===== src/rtl/axis_pkg.sv =====
// rtl/axis_pkg.sv - shared sizing helpers for the AXI-Stream FIFO
package axis_pkg;

  function automatic int ptr_width(input int depth);
    return $clog2(depth) + 1;
  endfunction

  function automatic bit is_pow2(input int depth);
    return (depth >= 2) && ((depth & (depth - 1)) == 0);
  endfunction

endpackage


===== src/rtl/axis_fifo_mem.sv =====
// rtl/axis_fifo_mem.sv - simple dual-port RAM, synchronous write, asynchronous read
module axis_fifo_mem #(
  parameter int WIDTH = 32,
  parameter int DEPTH = 32,
  parameter int AW    = 5
) (
  input  logic             aclk,
  input  logic             we,
  input  logic [AW-1:0]    waddr,
  input  logic [WIDTH-1:0] wdata,
  input  logic [AW-1:0]    raddr,
  output logic [WIDTH-1:0] rdata
);

  logic [WIDTH-1:0] mem [DEPTH];

  always_ff @(posedge aclk) begin
    if (we) begin
      mem[waddr] <= wdata;
    end
  end

  assign rdata = mem[raddr];

endmodule


===== src/rtl/axis_sync_fifo.sv =====
// rtl/axis_sync_fifo.sv - single-clock first-word-fall-through AXI-Stream FIFO
module axis_sync_fifo
  import axis_pkg::*;
#(
  parameter int AXI_DATA_WIDTH = 32,
  parameter int AXI_DATA_DEPTH = 32
) (
  input  logic                              aclk,
  input  logic                              areset,
  input  logic [AXI_DATA_WIDTH-1:0]         s_axis_tdata,
  input  logic                              s_axis_tvalid,
  output logic                              s_axis_tready,
  output logic [AXI_DATA_WIDTH-1:0]         m_axis_tdata,
  output logic                              m_axis_tvalid,
  input  logic                              m_axis_tready,
  output logic                              fifo_empty,
  output logic                              fifo_full,
  output logic [$clog2(AXI_DATA_DEPTH):0]   data_count
);

  localparam int PW = ptr_width(AXI_DATA_DEPTH);
  localparam int AW = PW - 1;

  if (!is_pow2(AXI_DATA_DEPTH)) begin : g_bad_depth
    $error("axis_sync_fifo: AXI_DATA_DEPTH must be a power of two >= 2");
  end

  logic [PW-1:0] wr_ptr;
  logic [PW-1:0] rd_ptr;
  logic          wr_en;
  logic          rd_en;

  // Extra pointer MSB distinguishes full from empty when the address bits match.
  assign fifo_empty    = (wr_ptr == rd_ptr);
  assign fifo_full     = (wr_ptr[AW-1:0] == rd_ptr[AW-1:0]) && (wr_ptr[AW] != rd_ptr[AW]);
  assign data_count    = wr_ptr - rd_ptr;

  assign s_axis_tready = !fifo_full && !areset;
  assign m_axis_tvalid = !fifo_empty;

  assign wr_en = s_axis_tvalid && s_axis_tready;
  assign rd_en = m_axis_tvalid && m_axis_tready;

  always_ff @(posedge aclk or posedge areset) begin
    if (areset) begin
      wr_ptr <= '0;
      rd_ptr <= '0;
    end else begin
      if (wr_en) begin
        wr_ptr <= wr_ptr + 1'b1;
      end
      if (rd_en) begin
        rd_ptr <= rd_ptr + 1'b1;
      end
    end
  end

  axis_fifo_mem #(
    .WIDTH (AXI_DATA_WIDTH),
    .DEPTH (AXI_DATA_DEPTH),
    .AW    (AW)
  ) u_mem (
    .aclk  (aclk),
    .we    (wr_en),
    .waddr (wr_ptr[AW-1:0]),
    .wdata (s_axis_tdata),
    .raddr (rd_ptr[AW-1:0]),
    .rdata (m_axis_tdata)
  );

endmodule


===== config.mk =====
export PLATFORM = asap7
export DESIGN_NAME = axis_sync_fifo
export DESIGN_NICKNAME = d
export VERILOG_FILES = /design/src/rtl/axis_pkg.sv /design/src/rtl/axis_fifo_mem.sv /design/src/rtl/axis_sync_fifo.sv
export SDC_FILE = /design/constraint.sdc
export NUM_CORES = 1
export LEC_CHECK = 0
export BUFFER_PORTS_ARGS = -buffer_cell BUFx2_ASAP7_75t_R
export CORE_AREA = 1.2 1.2 46.2 55.4
export CORNER = TC
export DETAILED_ROUTE_END_ITERATION = 10
export DIE_AREA = 0 0 47.4 56.6
export PLACE_DENSITY_LB_ADDON = 0.1
export SYNTH_ARGS = -nofsm -noshare
export SYNTH_HDL_FRONTEND = slang
export SYNTH_SLANG_ARGS = --single-unit

===== constraint.sdc =====
# times in ps, capacitances in fF
create_clock -name aclk -period 447 [get_ports aclk]
set_clock_uncertainty 20 [all_clocks]
set_input_delay 67.05 -clock aclk [delete_from_list [all_inputs] [get_ports aclk]]
set_output_delay 67.05 -clock aclk [all_outputs]
set_load 1 [all_outputs]

# Word-level counts from Yosys, hierarchy flattened
# Memory sizes are Yosys's and may differ from the RTL's.
# Index checks and enable logic that the tools add are counted.
# op_classes
n_addsub	3
eq_ne	3
mux	2
n_reduce_logical	7
# ops
op	n
$add 6x1->6 const B	2
$eq 6x6->1	1
$sub 6x6->6	1
$eq 5x5->1	1
$logic_and 1x1->1	4
$logic_not 1->1	3
$mux 1	2
$ne 1x1->1	1
# word_totals
register_bits	12
ramBits	1024
mem_count	1
# memory_table
memory	depth	word_bits	rd	rd_clocked_by_memory_dff	wr	line	source
u_mem.mem	32	32	1	0	1	axis_fifo_mem.sv:15	logic [WIDTH-1:0] mem [DEPTH];

# Depth between registers and ports, before layout
# Gate-level depths: netlist of run 1.
# logic_depth
word_depth	7
mapped_depth	11
depth_no_buf	8

# Hierarchy
# Synthesis of run 1 repeated with hierarchy kept, for this count alone.
# hier_totals
hier_cells	5310
hier_area_um2	686.251
# by_module_without_submodules
mod	instances	cells_per_inst	area_per_inst_um2
axis_fifo_mem	1	5220	672.809
axis_sync_fifo	1	90	13.443

# Worst setup path after synthesis of run 1
# No wires, ideal clock.
# synth_timing
path_type	reg-to-output
from	register rd_ptr[0]
to	output data_count[5]
arrival_ps	354.7
setup_slack_ps	5.2
path_stages_with_launch	12
n_path_buf	3
path_cell_list	DFFASRHQNx1 -> BUFx4f -> INVx1 -> BUFx2 -> BUFx2 -> AND2x2 -> FAx1 -> INVx1 -> FAx1 -> MAJx2 -> MAJx2 -> XNOR2x2
# synth_via
elab_chain_cells	1
# synth_rtl
item	line	source
start: declaration	axis_sync_fifo.sv:29	logic [PW-1:0] rd_ptr;
start signal: assignment	axis_sync_fifo.sv:53	rd_ptr <= rd_ptr + 1'b1;
$sub 6x6->6	axis_sync_fifo.sv:36	assign data_count = wr_ptr - rd_ptr;
end: declaration	axis_sync_fifo.sv:18	output logic [$clog2(AXI_DATA_DEPTH):0] data_count
# No other way between the ends.

# Final worst setup path of run 1
# layout_timing
from	register rd_ptr[0]
to	output m_axis_tdata[8]
# layout_via
elab_chain_cells	1
# layout_rtl
item	line	source
$mem_v2 32x32	-	
end: declaration	axis_sync_fifo.sv:13	output logic [AXI_DATA_WIDTH-1:0] m_axis_tdata,
# No other way between the ends.

==> flow_metrics.env, run 1 <==
export IMPL_endpoint_kind="output port"
export IMPL_die_area_sq_um=2680
export IMPL_r2r_setup_slack_ps=-24
export IMPL_synth_comb_area_leader="compound AO/OA/AOI/OAI gates"
export IMPL_synth_seq_cells=1036
export IMPL_dieHeight_um=56.6
export IMPL_gp_congestion=0.553
export IMPL_mostFrequentLayoutCells="1024 x DFFHQNx1, 975 x NAND2x1, 739 x OA21x2, 394 x INVx1, 388 x AO21x1"
export IMPL_fin_crit_sh=1.19
export IMPL_ys_warn_count=1
export IMPL_fin_tns_setup_ps=-2881
export IMPL_cell_internal_pwr_mw=10.9
export IMPL_cp_buffers_inverters=5
export IMPL_async_flop_share=0.0116
export IMPL_tightest_slew_ps=206
export IMPL_pin_count=78
export IMPL_synth_cells=5518
export IMPL_setup_ws_ps=-85.6
export IMPL_hold_ws_ps=16.0
export IMPL_rows=200
export IMPL_synth_xor_area_share=0.00516
export IMPL_pwr_share_clk=0.157
export IMPL_vias_per_cell=8.44
export IMPL_violations="negative setup slack"
export IMPL_critPathArrivalTime_ps=446
export IMPL_p_sw_frac=0.341
export IMPL_post_dp_cell_area_sq_um=734
export IMPL_synth_top_cell_by_area="DFFHQNx1"
export IMPL_cts_sink_count=1036
export IMPL_setup_viol=73
export IMPL_synth_area_top_cells="DFFHQNx1 41%, NAND2x1 12%, OA21x2 10%"
export IMPL_final_cells=6051
export IMPL_cts_max_level=2
export IMPL_required_ps=360
export IMPL_relSlewSlack=0.355
export IMPL_grt_overflow=0
export IMPL_final_common_cell="DFFHQNx1"
export IMPL_path_class="flip-flop to output port"
export IMPL_grt_util_all_layers=0.0969
export IMPL_synthFlopType="DFFHQNx1"
export IMPL_core_area_sq_um=2430
export IMPL_diodes=0
export IMPL_synth_compound_area_share=0.308
export IMPL_outcome="finished, violations left"
export IMPL_cts_buffer_depth=3
export IMPL_synth_adder_area_share=0.00129
export IMPL_critPathMaxStageDelay_ps=63
export IMPL_min_period_ps=533
export IMPL_clk_latency_ps=103
export IMPL_fillers=11100
export IMPL_peakVddDrop_mv=5.60
export IMPL_report_final_slew_viol_count=0
export IMPL_detailedPlace_worstSlack_ps=11.4
export IMPL_rsz0062_at_grt="true"
export IMPL_leakagePower_nw=717
export IMPL_grt_pass1_wl_um=30900
export IMPL_clk_pin_slew_ps=20
export IMPL_drt_initial_drc_count=863
export IMPL_maxCapViolCount=0
export IMPL_final_core_utilization=0.327
export IMPL_numPortBuffers=77
export IMPL_synth_simple_gate_area_frac=0.180
export IMPL_wl_um=23200
export IMPL_pwr_share_comb=0.479
export IMPL_cp_cell_sequence="BUFx6f > BUFx6f > BUFx12f > BUFx16f > OR2x2 > OAI21x1 > AO221x1 > OA221x2 > AO31x2 > BUFx3"
export IMPL_powerDensity_nw_per_um2=20900
export IMPL_placedCellCount=5823
export IMPL_drive_gt1_frac=0.365
export IMPL_critPathMostFrequentCell="BUFx6f"
export IMPL_drt_pass1_iter_count=4
export IMPL_total_power_mw=16.6
export IMPL_hold_viol=0
export IMPL_hold_class="primary input to flip-flop"
export IMPL_ant_nets=0
export IMPL_yosys_area_top_type_share=0.413
export IMPL_switchingPower_mw=5.66
export IMPL_pwr_share_seq=0.364
export IMPL_critPathSlowestCell="DFFASRHQNx1"
export IMPL_synth_seq_area_share=0.419
export IMPL_drc=0
export IMPL_cts_inserted_buffers=59
export IMPL_cts_tree="done"
export IMPL_vias=51100
export IMPL_crit_family="buffers and inverters"
export IMPL_area_growth_pct=9.66
export IMPL_place_hpwl_um=13900
export IMPL_max_freq_ghz=1.88
export IMPL_grt_pass1_vias=42500
export IMPL_crit_fanout=12
export IMPL_nNetsFinal=5539
export IMPL_start_util=0.298
export IMPL_start_kind="flip-flop"
export IMPL_wl_per_cell_um=3.84
export IMPL_final_area_sq_um=794
export IMPL_synth_avg_cell_area_sq_um=0.131
export IMPL_root_buffer="BUFx16f"
export IMPL_synthDistinctLibCells=37
export IMPL_grt_max_degree=55
export IMPL_die_x_um=47.4
export IMPL_mappedNetlistArea_sq_um=724
==> power by group through the flow <==
stage / Clock [mW] / Sequential (mW) / Combinational [mW]
after floorplan: 0 / 6.05 / 5.95
after global placement: 0 / 6.15 / 7.17
after detailed placement: 0 / 6.14 / 7.17
after CTS: 2.64 / 6.04 / 7.59
after global routing: 2.72 / 6.11 / 8.31
final: 2.61 / 6.04 / 7.95
==> worst paths after layout <==
path                                        from                to  cells after the start
worst max-delay path                   rd_ptr[0]   m_axis_tdata[8]                     10
worst min-delay path            s_axis_tdata[13]  u_mem.mem[7][13]                      2
worst max register to register         rd_ptr[0]  u_mem.mem[7][29]                     10
worst min register to register  u_mem.mem[5][22]  u_mem.mem[5][22]                      2
max in group asynchronous                 areset         wr_ptr[5]                      5
min in group asynchronous                 areset         wr_ptr[0]                      5
==> repair_timing <==
| item | CTS | global route |
|---|---|---|
| hold endpoints to repair | 45 | 0 |
| hold buffers | 14 | 0 |
| gates cloned | 18 | 31 |
| setup buffers | 27 | 31 |
| setup endpoints to repair | 41 | 120 |
| resized for setup | 153 | 133 |
| pin swaps | 43 | 32 |
==> metal layers <==
| metal | GRT usage | vias up | wire length, um |
|---|---|---|---|
| M1 | - | 18500 | - |
| M2 | 0.239 | 30400 | 10100 |
| M3 | 0.201 | 1961 | 11500 |
| M4 | 0.0160 | 204 | 1340 |
| M5 | 0.0119 | 2 | 354 |
| M6 | 0 | 0 | 0 |
| M7 | 0 | - | 0 |
==> state kept, by name (all words and copies together) (netlist names) <==
register   cells
rd_ptr         6
u_mem.mem   1024
wr_ptr         6
==> cells in the mapped netlist, types with 6 or more instances <==
cell / instances
NOR2x1: 195
DFFHQNx1: 1024
OA221x2: 32
OR4x1: 73
NAND2x1: 997
AO31x2: 32
BUFx6f: 14
XNOR2x2: 13
OR3x1: 12
INVx1: 400
AOI211x1: 6
AO21x1: 399
OR2x2: 133
AO221x1: 64
OA21x2: 739
AO21x2: 30
XOR2x2: 7
AOI21x1: 193
AND3x1: 32
OA211x2: 384
BUFx3: 87
AND2x2: 17
BUFx2: 424
DFFASRHQNx1: 12
AO211x2: 8
OR5x1: 8
BUFx4f: 38
OAI21x1: 129
==> area by class of cell <==
class | count | area [sq um] | area share
clock buffer | 93 | 30.7 | 0.0386
tie | 12 | 0.525 | 0.000661
multi-input combinational | 3518 | 360 | 0.453
timing repair buffer | 474 | 64.6 | 0.0814
sequential | 1036 | 303 | 0.382
inverter | 400 | 17.8 | 0.0224
clock inverter | 17 | 2.52 | 0.00318
tap | 501 | 14.6 | 0.0184
==> kinds of logic (layout without fill, tap and decap cells) <==
kind of cell | count (synthesis) | after routing
AOI/OAI and AO/OA | 2016 | 2016
xor gates and xnor gates | 23 | 23
buffers and inverters | 963 | 984
and+or+nand+nor | 1473 | 1473
DFF | 1036 | 1036
other | 1 | 12
adders and majority gates | 6 | 6
(Power assumes the default switching activity.)
==> run 2: changes to the inputs <==
- CORE_AREA: 1.2 1.2 46.2 55.4 -> 1 1 46 55.2
- DIE_AREA: 0 0 47.4 56.6 -> 0 0 47 56.2
- GPL_TIMING_DRIVEN: not set -> 0
==> run 2 against run 1 <==
Effect of this change:
- the run still ends with negative setup slack unresolved
- maximum frequency is 3.2% lower
- sequential share of layout area is 0.89 points lower
- clock power hardly changed
- core utilization is 0.78 points higher
- routed wire length is 15% higher
- flip-flop and latch count stayed put
- register-to-register slack better by 31 ps
- largest cell class unchanged
- non-clock buffer count is 341 higher
- first-iteration DRC count is 20% higher
- worst hold slack better by 2.6 ps
- via count is 3.8% higher
==> flow_metrics.env, run 2 (synthesis gave the netlist of run 1 again) <==
export IMPL_report_final_slew_viol_count=0
export IMPL_wl_per_cell_um=4.19
export IMPL_grt_pass1_vias=44600
export IMPL_clk_latency_ps=101
export IMPL_cp_buffers_inverters=6
export IMPL_switchingPower_mw=6.08
export IMPL_root_buffer="BUFx16f"
export IMPL_start_kind="flip-flop"
export IMPL_fillers=11300
export IMPL_critPathMostFrequentCell="BUFx12f"
export IMPL_regMostFlops="u_mem.mem"
export IMPL_start_util=0.298
export IMPL_outcome="finished, violations left"
export IMPL_cp_cell_sequence="BUFx6f > BUFx6f > BUFx12f > BUFx12f > BUFx12f > OA211x2 > OA21x2 > OR4x1 > AO31x2 > BUFx3"
export IMPL_endpoint_kind="output port"
export IMPL_grt_pass1_wl_um=35100
export IMPL_pin_count=78
export IMPL_cts_buffer_depth=3
export IMPL_grt_overflow=0
export IMPL_min_period_ps=550
export IMPL_crit_family="buffers and inverters"
export IMPL_die_x_um=47
export IMPL_vias_per_cell=8.30
export IMPL_critPathArrivalTime_ps=463
export IMPL_area_growth_pct=12.3
export IMPL_fin_tns_setup_ps=-3351
export IMPL_total_power_mw=17.2
export IMPL_gp_congestion=0.592
export IMPL_cts_sink_count=1036
export IMPL_wl_um=26700
export IMPL_use_m2=0.260
export IMPL_p_sw_frac=0.354
export IMPL_crit_fanout=7
export IMPL_ant_nets=0
export IMPL_drt_pass1_iter_count=4
export IMPL_m3_usage=0.266
export IMPL_hold_class="primary input to flip-flop"
export IMPL_final_common_cell="DFFHQNx1"
export IMPL_clk_pin_slew_ps=17
export IMPL_fin_crit_sh=1.23
export IMPL_pwr_share_clk=0.152
export IMPL_pwr_share_comb=0.496
export IMPL_violations="negative setup slack"
export IMPL_rows=200
export IMPL_pwr_share_seq=0.352
export IMPL_hold_viol=0
export IMPL_setup_ws_ps=-103
export IMPL_rsz0062_at_grt="true"
export IMPL_required_ps=360
export IMPL_cts_tree="done"
export IMPL_grt_util_all_layers=0.117
export IMPL_hold_ws_ps=18.6
export IMPL_die_area_sq_um=2640
export IMPL_critPathSlowestCell="DFFASRHQNx1"
export IMPL_grt_max_degree=24
export IMPL_drc=0
export IMPL_reg_top3="u_mem.mem: 1024 flops, rd_ptr: 6 flops, wr_ptr: 6 flops"
export IMPL_path_class="flip-flop to output port"
export IMPL_relSlewSlack=0.553
export IMPL_peakVddDrop_mv=5.11
export IMPL_ff_latch_area_sq_um=303
export IMPL_multi_input_area_sq_um=358
export IMPL_powerDensity_nw_per_um2=21100
export IMPL_place_hpwl_um=19800
export IMPL_nNetsFinal=5879
export IMPL_tightest_slew_ps=143
export IMPL_top_usage_layer="M3"
export IMPL_maxCapViolCount=0
export IMPL_leakagePower_nw=730
export IMPL_setup_viol=41
export IMPL_dieHeight_um=56.2
export IMPL_drive_gt1_frac=0.396
export IMPL_numPortBuffers=77
export IMPL_vias=53000
export IMPL_diodes=0
export IMPL_max_freq_ghz=1.82
export IMPL_cts_inserted_buffers=58
export IMPL_use_m4=0.0205
export IMPL_largest_reg_flops=1024
export IMPL_core_area_sq_um=2430
export IMPL_cts_max_level=2
export IMPL_drt_initial_drc_count=1038
export IMPL_critPathMaxStageDelay_ps=60
export IMPL_cell_internal_pwr_mw=11.1
export IMPL_mostFrequentLayoutCells="1024 x DFFHQNx1, 997 x NAND2x1, 739 x OA21x2, 401 x BUFx2, 399 x AO21x1"
[run 2: cell types whose count changed in the layout (fill, tap and decap cells not counted), sizes merged]
cell and change:
CKINVDC -3, BUF +339, INV -6
[run 2: final timing paths]
check                            startpoint                to  slack, ps  depth (start not counted)
setup / recovery                  rd_ptr[0]   m_axis_tdata[1]       -103                         10
hold / removal             s_axis_tdata[29]  u_mem.mem[1][29]         19                          4
setup reg to reg                  rd_ptr[0]  u_mem.mem[3][26]          7                         12
hold reg to reg            u_mem.mem[5][15]  u_mem.mem[5][15]         45                          2
max in group asynchronous            areset         rd_ptr[5]        336                          4
min in group asynchronous            areset         wr_ptr[4]         28                          4
[run 2: routing by layer]
metal / part of all wire / vias up / wire length [um]
M5: 0.015 / 2 / 400
M2: 0.39 / 31500 / 10500
M7: 0 / - / 0
M1: - / 19100 / -
M6: 0 / 0 / 0
M3: 0.53 / 2161 / 14300
M4: 0.058 / 210 / 1550
[run 2: what timing repair did]
item / CTS / global route
hold buffers: 78 / 0
gates cloned: 24 / 3
hold endpoints to repair: 144 / 0
setup buffers: 55 / 17
pin swaps: 78 / 30
resized for setup: 517 / 42
setup endpoints to repair: 74 / 186
[run 2: area by class of cell]
| type | count | area share |
|---|---|---|
| inverter | 400 | 0.0217 |
| clock buffer | 91 | 0.0389 |
| buffer | 561 | 0.0743 |
| clock inverter | 8 | 0.00109 |
| tap | 501 | 0.0180 |
| tie | 12 | 0.000646 |
| sequential | 1036 | 0.373 |
| multi-input combinational | 3518 | 0.441 |
| timing repair buffer | 254 | 0.0313 |
[run 2: tightest hold or removal path, cell delays in order]
cell and delay [ps]:
BUFx2 15, BUFx2 22, BUFx2 25, AO21x1 22
[run 2: stage by stage]
stage	util	setup slack (ps)	cell area (sq um)	std cells
finish	0.335	-103	813	6381
global route	0.335	-118	813	6381
CTS	0.334	-128	809	6363
detailed placement	0.307	-108	745	6107
global placement	0.307	-105	745	6107
floorplan	-	5.24	724	5529
[run 2: power by group through the flow]
stage	Combinational [mW]	Clock, mW	Sequential (mW)
floorplan	5.95	0	6.05
global placement	7.55	0	6.14
detailed placement	7.56	0	6.14
CTS	8.44	2.64	6.04
global route	8.82	2.71	6.11
finish	8.52	2.62	6.04
